File: config.mk
export PLATFORM = asap7
export DESIGN_NAME = clk_div_pair
export DESIGN_NICKNAME = d
export VERILOG_FILES = /design/src/rtl/clk_div_channel.sv /design/src/rtl/clk_div_pair.sv
export SDC_FILE = /design/constraint.sdc
export NUM_CORES = 1
export LEC_CHECK = 0
export BUFFER_PORTS_ARGS = -buffer_cell BUFx3_ASAP7_75t_R
export CAP_MARGIN = 5
export CORE_AREA = 2.5 2.5 6.6 6.8
export CORNER = WC
export CTS_CLUSTER_SIZE = 20
export DETAILED_ROUTE_END_ITERATION = 7
export DIE_AREA = 0 0 9.1 9.3
export SLEW_MARGIN = 20
export SYNTH_ARGS = -nofsm -noshare
export SYNTH_HDL_FRONTEND = slang
export SYNTH_SLANG_ARGS = --single-unit
File: constraint.sdc
# times in ps, capacitances in fF
create_clock -name clk -period 220 [get_ports clk]
set_input_delay 0 -clock clk [delete_from_list [all_inputs] [get_ports clk]]
set_output_delay 0 -clock clk [all_outputs]
set_load 1 [all_outputs]
File: src/rtl/clk_div_channel.sv
// One divided-clock channel. Even ratios use a single toggling flop; odd ratios
// combine a rising-edge flop with a falling-edge copy to get a half-cycle-exact 50% duty.
module clk_div_channel #(
    parameter int DIV = 2
) (
    input  logic clk,
    input  logic nrst,
    output logic clk_out
);

    localparam int            CW       = (DIV < 3) ? 1 : $clog2(DIV);
    localparam logic [CW-1:0] CNT_LAST = CW'(DIV - 1);
    localparam bit            IS_ODD   = (DIV % 2) == 1;

    logic [CW-1:0] cnt_q, cnt_d;

    always_comb begin
        cnt_d = cnt_q + 1'b1;
        if (cnt_q == CNT_LAST) begin
            cnt_d = '0;
        end
    end

    always_ff @(posedge clk) begin
        if (nrst) begin
            cnt_q <= '0;
        end else begin
            cnt_q <= cnt_d;
        end
    end

    generate
        if (DIV < 2) begin : g_bad_div
            $error("clk_div_channel: DIV must be >= 2");
        end

        if (!IS_ODD) begin : g_even
            localparam logic [CW-1:0] CNT_MID = CW'(DIV / 2 - 1);

            logic out_q, out_d;

            // Toggle on the count being entered, so the first rise lands on edge 1.
            always_comb begin
                out_d = out_q;
                if ((cnt_d == CNT_MID) || (cnt_d == CNT_LAST)) begin
                    out_d = ~out_q;
                end
            end

            always_ff @(posedge clk) begin
                if (nrst) begin
                    out_q <= 1'b0;
                end else begin
                    out_q <= out_d;
                end
            end

            assign clk_out = out_q;
        end else begin : g_odd
            localparam logic [CW-1:0] P_LEN = CW'((DIV - 1) / 2);

            logic p_q, p_d;
            logic n_q, n_d;

            always_comb begin
                p_d = (cnt_q < P_LEN);
                n_d = p_q;
            end

            always_ff @(posedge clk) begin
                if (nrst) begin
                    p_q <= 1'b0;
                end else begin
                    p_q <= p_d;
                end
            end

            // Half-cycle extension; clears itself one falling edge after p drops.
            always_ff @(negedge clk) begin
                n_q <= n_d;
            end

            assign clk_out = p_q | n_q;
        end
    endgenerate

endmodule

File: src/rtl/clk_div_pair.sv
// Dual fixed-ratio clock divider: out2 at clk/DIV_A and out3 at clk/DIV_B,
// both 50% duty and phase-aligned on the first rising edge after reset release.
module clk_div_pair #(
    parameter int DIV_A = 2,
    parameter int DIV_B = 3
) (
    input  logic clk,
    input  logic nrst,
    output logic out2,
    output logic out3
);

    clk_div_channel #(
        .DIV (DIV_A)
    ) u_chan_a (
        .clk     (clk),
        .nrst    (nrst),
        .clk_out (out2)
    );

    clk_div_channel #(
        .DIV (DIV_B)
    ) u_chan_b (
        .clk     (clk),
        .nrst    (nrst),
        .clk_out (out3)
    );

endmodule

Word-level counts from Yosys, hierarchy flattened
Cells that the tools add are included.

Register bits: 5. Bits of input ports: 2. Output and inout bits: 2. Word-level logic and storage cells: 10.

Add/sub/neg operators: 1. $lt $le $gt $ge: 1. Eq/ne operators: 1. Bitwise gates (word level): 2. Reductions and logical operators: 1.

Operator list (number): $add A2 B1 Y2 const B (1); $eq A2 B2 Y1 const B (1); $lt A2 B1 Y1 const B (1); $reduce_or A2 Y1 (1); $not A1 Y1 (1); $or A1 B1 Y1 (1).

Longest topological paths before layout
Gate-level depths: netlist (run 1).

Word-level depth: 2. Depth in mapped cells: 2. Gate-level depth less buffers: 2.

Modules after synthesis
A second synthesis (run 1) with hierarchy kept.

Cells, all modules: 14. Area total of the unflattened synthesis: 2.245 um^2.

Modules (own cells, without submodules): clk_div_channel at u_chan_b (instances 1, cells an instance 11, area an instance 1.720 um^2, sequential area each 1.166 um^2); clk_div_channel at u_chan_a (instances 1, cells an instance 3, area an instance 0.525 um^2, sequential area each 0.292 um^2).

==> run metrics, run 1 <==
Max rail drop VDD 2.511 mV; I/O Pins 4; status finished, violations left; Hold Fails Final Rpt 0; vias in the first global route 117; DR WL/cell ~0.57 um; crit path DAT a little over 300 ps; Async SR Flop Fraction 0%; CP Class flip-flop to primary output; worst-case clock buffer depth 2; vias per cell 2.434; final setup margin -81.66 ps; top cells by count, synth DFFHQNx1, INVx1, AND3x2; Min-Delay Path Class primary input to flip-flop; YS warnings 1; Cell variety after synth 8; setup TNS -81.66 ps; Yosys top cell area share just over 50%; die width between 9 and 10 um; Initial Utilization 13.69%; area added between synthesis and finish 70.15%; Reg clk slew, reported paths 18 ps; Post-CTS Setup Inserts 0; CTS buffer count 3; Max FO, Critical Path 1; Final Power 52.52 uW; clock skew 3.833 ps; placer congestion estimate 0.4323; post-synthesis area per instance 0.1604 um^2; Slew @ Worst Pin 49.75 ps; routed vias 129; largest net degree at the start of global routing 5; Placed Cells 48; M2 usage 0.9334%; Critical Path RT 220 ps; H-Tree Depth 1; initial drt markers 0; die height 9.300 um; n_diodes 0; #FFs+latches synth 5; Max-Slew Margin vs Limit 84.45%; failing checks setup timing; DRC 0; first-pass GRT wire length 50 um; crit start category flip-flop; ANT nets after route 0; most frequent cell after synthesis DFFHQNx1; Slew Viols, Final 0; Setup crit end kind primary output; share of post-route cells with drive strength above 1 60.87%; clk sink count 5; PostCTS Resize Cnt 0; Static Leak about 35 nW; critical path's slowest cell DFFLQNx1; gr busiest metal M4; final non-filler cell total 53; power per standard cell area 13,750 nW/um^2; Worst Path Buf+Inv 1; crit-path max cell delay 87 ps; Clock Root Buffer BUFx2; core area 16.40 um^2; Rows 15; synth top area cells DFFHQNx1, DFFLQNx1, AND3x2; Synth Flop Type DFFHQNx1; global-route track usage on M4 1.390%; M3 Usage GRT 0.4648%; CTS tree built; area leader, netlist DFFHQNx1; RSZ-0062 raised after global routing true; total die area 84.63 um^2; drt pass-1 iters 1; IO buf count 3; Post-layout nets 26; CP Cell Sequence NAND2x1, BUFx3; Clock Latency Late Sink 55 ps; GRT Overall Usage 0.6566%; Setup violations, final 1; Mapped Nets 16; GRT overflow 0; Post-Syn Instances 14; CP delay by family, top flip-flops; post-synthesis sequential area ratio 64.94%; overall routed net length around 30 um; Cell Area, Synth around 2.2 um^2; max-capacitance violation count 0
metal layers:
layer | part of all wire, % | wire [um]
M2 | 40 | 12
M3 | 20 | 6
M4 | 23 | 7
M5 | 13 | 4
M6 | 0 | 0
M7 | 0 | 0
placed cells by master, fill, tap and decap left out, drive strengths merged:
master,instances
BUF,9
DFFHQN,4
INV,4
AND3,3
NAND2,1
AND2,1
DFFLQN,1
sequential cells by signal (all words and copies together) (netlist names):
register,cells
u_chan_b.g_odd.n_q,1
u_chan_b.g_odd.n_d,1
u_chan_b.cnt_q,2
u_chan_a.clk_out,1
area by class of cell:
type	instances	area, um^2
multi-input combinational	5	0.5832
inverter	4	0.2041
timing repair buffer	5	0.4082
sequential	5	1.458
fill	85	12.58
clock buffer	4	0.2916
tap	30	0.8748
what timing repair did:
| action | in CTS | in global routing |
|---|---|---|
| hold buffers | 1 | 0 |
| hold endpoints to repair | 4 | 0 |
| cloned | 0 | 0 |
| setup endpoints to repair | 1 | 1 |
| pin swaps | 1 | 0 |
kinds of logic (layout without fill, tap and decap cells):
logic type             Yosys count  count (layout)  synth area share, %
flip-flops                       5               5                64.94
buffers and inverters            4              13                9.091
AND/OR/NAND/NOR                  5               5                25.97
final timing paths:
| path | from | to | slack (ps) | cells after the start |
|---|---|---|---|---|
| max | u_chan_b.g_odd.n_q | out3 | -82 | 2 |
| max reg2reg | u_chan_b.g_odd.n_d | u_chan_b.g_odd.n_q | 5 | 1 |
| min reg2reg | u_chan_a.clk_out | u_chan_a.clk_out | 91 | 1 |
| min | nrst | u_chan_b.cnt_q[0] | 4 | 4 |
power breakdown:
| group | leakage, nW | switching, mW | internal (mW) |
|---|---|---|---|
| Clock | 3.77 | 0.00847 | 0.0141 |
| Sequential | 14.5 | 0.00107 | 0.0233 |
| Combinational | 16.8 | 0.00180 | 0.00374 |
| Total | 35.1 | 0.0113 | 0.0412 |
through the flow:
stage               utilization, %  instance area [um^2]  hold slack, ps  setup slack, ps
floorplan                        -                 2.245           12.01           0.3893
global placement             21.07                 3.455           37.87           -23.63
detailed placement           21.07                 3.455           37.94           -24.67
CTS                          23.29                 3.820           2.639           -84.31
global route                 23.29                 3.820           2.071           -88.06
finish                       23.29                 3.820           3.745           -81.66
Note: power is estimated with default switching activity, not from simulation.
==> run 2, diff against run 1 <==
- PLACE_DENSITY: unset -> 0.31
==> run 2 against run 1 <==
Net effect:
- the flow still finishes with violations (setup timing)
- utilization unchanged
- critical path type unchanged
- sequential power about the same
- critical path depth stayed put
- global-route usage hardly changed
- largest power group unchanged
==> run metrics, run 2 (synthesized netlist as in run 1, its figures left out) <==
Setup violations, final 1 (unchanged); Max-Slew Margin vs Limit 83.61% (-0.84 points); Hold Fails Final Rpt 0 (unchanged); commonest cells after routing, fill and taps aside BUFx2, DFFHQNx1, INVx1, BUFx3, AND3x2; crit start category flip-flop; Rows 15 (unchanged); Post-CTS Setup Inserts 0 (unchanged); Static Leak 35.11 nW (unchanged); Critical Path RT 220 ps (about the same); die width 9.100 um (unchanged); worst-case clock buffer depth 2 (unchanged); die height 9.300 um (unchanged); detailed placement HPWL ~26 um; crit-path max cell delay 87 ps (about the same); DRC 0 (unchanged); first-pass GRT wire length 50 um (unchanged); drt pass-1 iters 2 (+1); Clock Root Buffer BUFx2; overall routed net length 32 um (+6.7%); Initial Utilization 13.69% (unchanged); ANT nets after route 0 (unchanged); largest net degree at the start of global routing 5 (unchanged); status finished, violations left; Final Power 52.55 uW (about the same); Post-layout nets 26 (unchanged); initial drt markers 5 (+5); RSZ-0062 raised after global routing true; Clock Latency Late Sink 55 ps (about the same); failing checks setup timing; vias per cell 2.491 (+2.3%); Max FO, Critical Path 1 (unchanged); IO buf count 3 (unchanged); critical path's slowest cell DFFLQNx1; I/O Pins 4 (unchanged); CTS tree built; Post-DP Area 3.455 um^2 (unchanged); combinational share of power 10.5% (about the same); power per standard cell area 13,760 nW/um^2 (about the same); routed vias 132 (+2.3%); Finished Cell Area 3.820 um^2 (unchanged); Sw Ratio 21.62% (+0.038 points); area added between synthesis and finish 70.15% (unchanged); Slew Viols, Final 0 (unchanged); number of flip-flops in the largest register 2 (unchanged); DR WL/cell 0.6038 um (+6.7%); max-capacitance violation count 0 (unchanged); share of post-route cells with drive strength above 1 60.87% (unchanged); clk sink count 5 (unchanged); switching pwr 11.36 uW (+0.22%); n_diodes 0 (unchanged); vias in the first global route 122 (+4.3%); core area 16.40 um^2 (unchanged); total die area 84.63 um^2 (unchanged); GRT Overall Usage 0.6154% (-0.041 points); Placed Cells 48 (unchanged); Max rail drop VDD 3.111 mV (+24%); crit path DAT 302 ps (about the same); cells on worst reg2reg path 1 (unchanged); final setup margin -82.33 ps (-0.6706 ps); Reg clk slew, reported paths 19 ps (about the same); CTS buffer count 3 (unchanged); setup TNS -82.33 ps (-0.6706 ps); Clock Power Share 43.0% (about the same); Most flops, register u_chan_b.cnt_q; commonest non-fill, non-tap cell in the layout BUFx2; P_int 41.15 uW (about the same); placer congestion estimate 0.4316 (-0.16%); final non-filler cell total 53 (unchanged); clock skew 4.220 ps (+0.3868 ps); Hold Crit Depth 4 (unchanged); Slew @ Worst Pin 52.44 ps (+2.690 ps); GRT overflow 0 (unchanged); CP Cell Sequence NAND2x1, BUFx3; CP Class flip-flop to primary output; H-Tree Depth 1 (unchanged); Min-Delay Path Class primary input to flip-flop; Flop pwr share 46.4% (about the same); Setup crit end kind primary output
-- run 2: cell counts in the layout (fill, tap and decap cells not counted) --
No cell type changed its count.
-- run 2: power by group through the flow --
stage                     combinational [mW]  clock [mW]  sequential (mW)
after floorplan                      0.00309           0           0.0249
after global placement               0.00544           0           0.0249
after detailed placement             0.00546           0           0.0249
after CTS                            0.00569      0.0231           0.0244
after global routing                 0.00583      0.0246           0.0245
final                                0.00554      0.0226           0.0244
-- run 2: final timing paths --
path                           start                 end  slack, ps
hold reg to reg     u_chan_a.clk_out    u_chan_a.clk_out         92
setup reg to reg  u_chan_b.g_odd.n_d  u_chan_b.g_odd.n_q          5
hold / removal                  nrst   u_chan_b.cnt_q[0]          3
setup / recovery  u_chan_b.g_odd.n_q                out3        -82
-- run 2: cell type report --
cell class | count | area [um^2]
fillers | 84 | 12.58
repair buffers | 5 | 0.4082
well taps | 30 | 0.8748
flip-flops and latches | 5 | 1.458
inverters | 4 | 0.2041
clock buffers | 4 | 0.2916
multi-input cells | 5 | 0.5832
-- run 2: through the flow --
step                hold slack, ps  setup slack [ps]  utilization (%)
floorplan                    12.01            0.3893                -
global placement             38.01            -25.68            21.07
detailed placement           38.70            -24.59            21.07
CTS                          2.514            -85.09            23.29
global route                0.5784            -91.99            23.29
finish                       3.200            -82.33            23.29
-- run 2: critical path: cells and delay by family, from the launching register on --
kind | cells | cell delay, ps
flip-flops | 1 | 87
buffers and inverters | 1 | 27
AND/OR/NAND/NOR | 1 | 20
-- run 2: layer usage --
layer / wire length, um / part of all wire [%] / vias to the layer above / global-route usage [%]
M6: 0 / 0 / 0 / 0
M5: 5 / 16 / 0 / 1.099
M1: - / - / 58 / -
M2: 12 / 38 / 60 / 0.8936
M4: 4 / 13 / 7 / 0.5955
M7: 0 / 0 / - / 0
M3: 10 / 31 / 7 / 0.6435
-- run 2: timing repair --
| item | in CTS | in global routing |
|---|---|---|
| endpoints found under the hold margin | 4 | 0 |
| pin swaps | 1 | 0 |
| endpoints found under the setup margin | 1 | 2 |
| gates resized for setup | 0 | 0 |
| hold buffers | 1 | 0 |
==> run 3, diff against run 2 <==
- CTS_BUF_LIST: unset -> BUFx4_ASAP7_75t_R
==> run 3 against run 2 <==
Net effect:
- the run still ends with setup timing unresolved
- count of clock-buffer cells in the layout unchanged
- clock power up 50%
- sequential power about the same
- total power up 22%
- utilization up 1.2 points
- register-to-register slack better by 9 ps
- critical path depth unchanged
- setup slack worse by 20 ps
- non-clock buffer count up 1
- via count up 5.3%
- final cell count up 1.9%
- flip-flop and latch count unchanged
- largest power group is now the clock network
==> run metrics, run 3 (synthesized netlist as in run 1, its figures left out) <==
status finished, violations left; failing checks setup timing; H-Tree Depth 1 (unchanged); GRT Overall Usage 0.6653% (+0.050 points); Setup crit end kind primary output; crit start category flip-flop; critical path's slowest cell DFFLQNx1; max-capacitance violation count 0 (unchanged); Post-layout nets 27 (+3.8%); setup TNS -102.1 ps (-19.75 ps); Static Leak 38.89 nW (+11%); Initial Utilization 13.69% (unchanged); CTS buffer count 3 (unchanged); Final Core Density 24.44% (+1.2 points); Hold Fails Final Rpt 0 (unchanged); Clock Latency Late Sink 75 ps (+21 ps); DR WL/cell 0.6481 um (+7.3%); Placed Cells 48 (unchanged); die height 9.300 um (unchanged); area added between synthesis and finish 78.60%; CTS tree built; pre-CTS setup slack -24.59 ps (unchanged); clk sink count 5 (unchanged); crit-path max cell delay 88 ps (about the same); Most flops, register u_chan_b.cnt_q; worst hold slack 16.31 ps (+13.11 ps); Max FO, Critical Path 1 (unchanged); area of the multi-input gates 0.5832 um^2 (unchanged); Finished Cell Area 4.010 um^2 (+5.0%); ANT nets after route 0 (unchanged); n_diodes 0 (unchanged); CP delay by family, top flip-flops; Final Power 63.96 uW (+22%); Slew @ Worst Pin 52.48 ps (+0.04254 ps); crit path DAT 322 ps (+20 ps); GRT overflow 0 (unchanged); Rows 15 (unchanged); R2R Path Start u_chan_b.g_odd.n_d; overall routed net length 35 um (+9.4%); Critical Path RT 220 ps (about the same); cells on worst reg2reg path 1 (unchanged); core area 16.40 um^2 (unchanged); placer congestion estimate 0.4316 (unchanged); R2R Path End u_chan_b.g_odd.n_q; Slew Viols, Final 0 (unchanged); commonest cells after routing, fill and taps aside BUFx4, DFFHQNx1, INVx1, BUFx2, BUFx3; Reg clk slew, reported paths 17 ps (about the same); worst-case clock buffer depth 2 (unchanged); WHS Endpoint u_chan_b.cnt_q[1]; total die area 84.63 um^2 (unchanged); share of post-route cells with drive strength above 1 62.50% (+1.6 points); Fill cells 81 (-3.6%); drt pass-1 iters 2 (unchanged); Hold Crit Depth 5 (+1); Post-DP Area 3.455 um^2 (unchanged); DRC 0 (unchanged); clock skew 12.16 ps (+7.940 ps); Worst Path Buf+Inv 1 (unchanged); die width 9.100 um (unchanged); final non-filler cell total 54 (+1.9%); final setup margin -102.1 ps (-19.75 ps); Clock Root Buffer BUFx4; RSZ-0062 raised after global routing true; Post-CTS Setup Inserts 0 (unchanged); initial drt markers 4 (-1); Min-Delay Path Class primary input to flip-flop; vias per cell 2.574 (+3.4%); power per standard cell area 15,950 nW/um^2 (+16%); first-pass GRT wire length 55 um (+10%); vias in the first global route 145 (+19%); Reg area 1.458 um^2 (unchanged); Max rail drop VDD 4.168 mV (+34%); Setup violations, final 1 (unchanged); Max-Slew Margin vs Limit 83.60% (about the same); HP Start nrst; CP Cell Sequence NAND2x1, BUFx3; number of flip-flops in the largest register 2 (unchanged); I/O Pins 4 (unchanged); R2R Setup Slk 14 ps (+9 ps); largest net degree at the start of global routing 5 (unchanged); routed vias 139 (+5.3%); IO buf count 3 (unchanged); detailed placement HPWL 25.90 um (unchanged); CP Class flip-flop to primary output
==> run 3: power by group <==
part,total [mW],internal [mW],leakage (nW),switching [mW]
logic,0.00577,0.00391,17.8,0.00184
registers,0.0244,0.0233,14.5,0.00113
clock network,0.0338,0.0252,6.60,0.00853
==> run 3: worst max path at each step <==
| stage | start | end | slack [ps] | cells past startpoint |
|---|---|---|---|---|
| after CTS | u_chan_b.g_odd.n_q | out3 | -104 | 2 |
| after global placement | u_chan_b.g_odd.n_q | out3 | -26 | 2 |
| after floorplan | u_chan_b.g_odd.n_d | u_chan_b.g_odd.n_q | 0.4 | 1 |
| after detailed placement | u_chan_b.g_odd.n_q | out3 | -25 | 2 |
| after global routing | u_chan_b.g_odd.n_q | out3 | -110 | 2 |
| final | u_chan_b.g_odd.n_q | out3 | -102 | 2 |
==> run 3: layout make-up <==
cell class,count,area share (%)
Multi-Input combinational cell,5,14.55
Clock buffer,4,10.18
Inverter,4,5.091
Sequential cell,5,36.36
Timing Repair Buffer,6,12.00
Tap cell,30,21.82
==> run 3: metal layers <==
layer  wire [um]  GRT usage [%]
M7             0              0
M6             0              0
M5             6          1.195
M4             4         0.5955
M3            11         0.7866
M2            12         0.8936
==> run 3: what timing repair did <==
item                       CTS  global route
pin swaps                    1             0
gates cloned                 0             0
hold buffers                 2             0
gates resized for setup      0             0
hold endpoints to repair     4             0
setup endpoints to repair    1             1
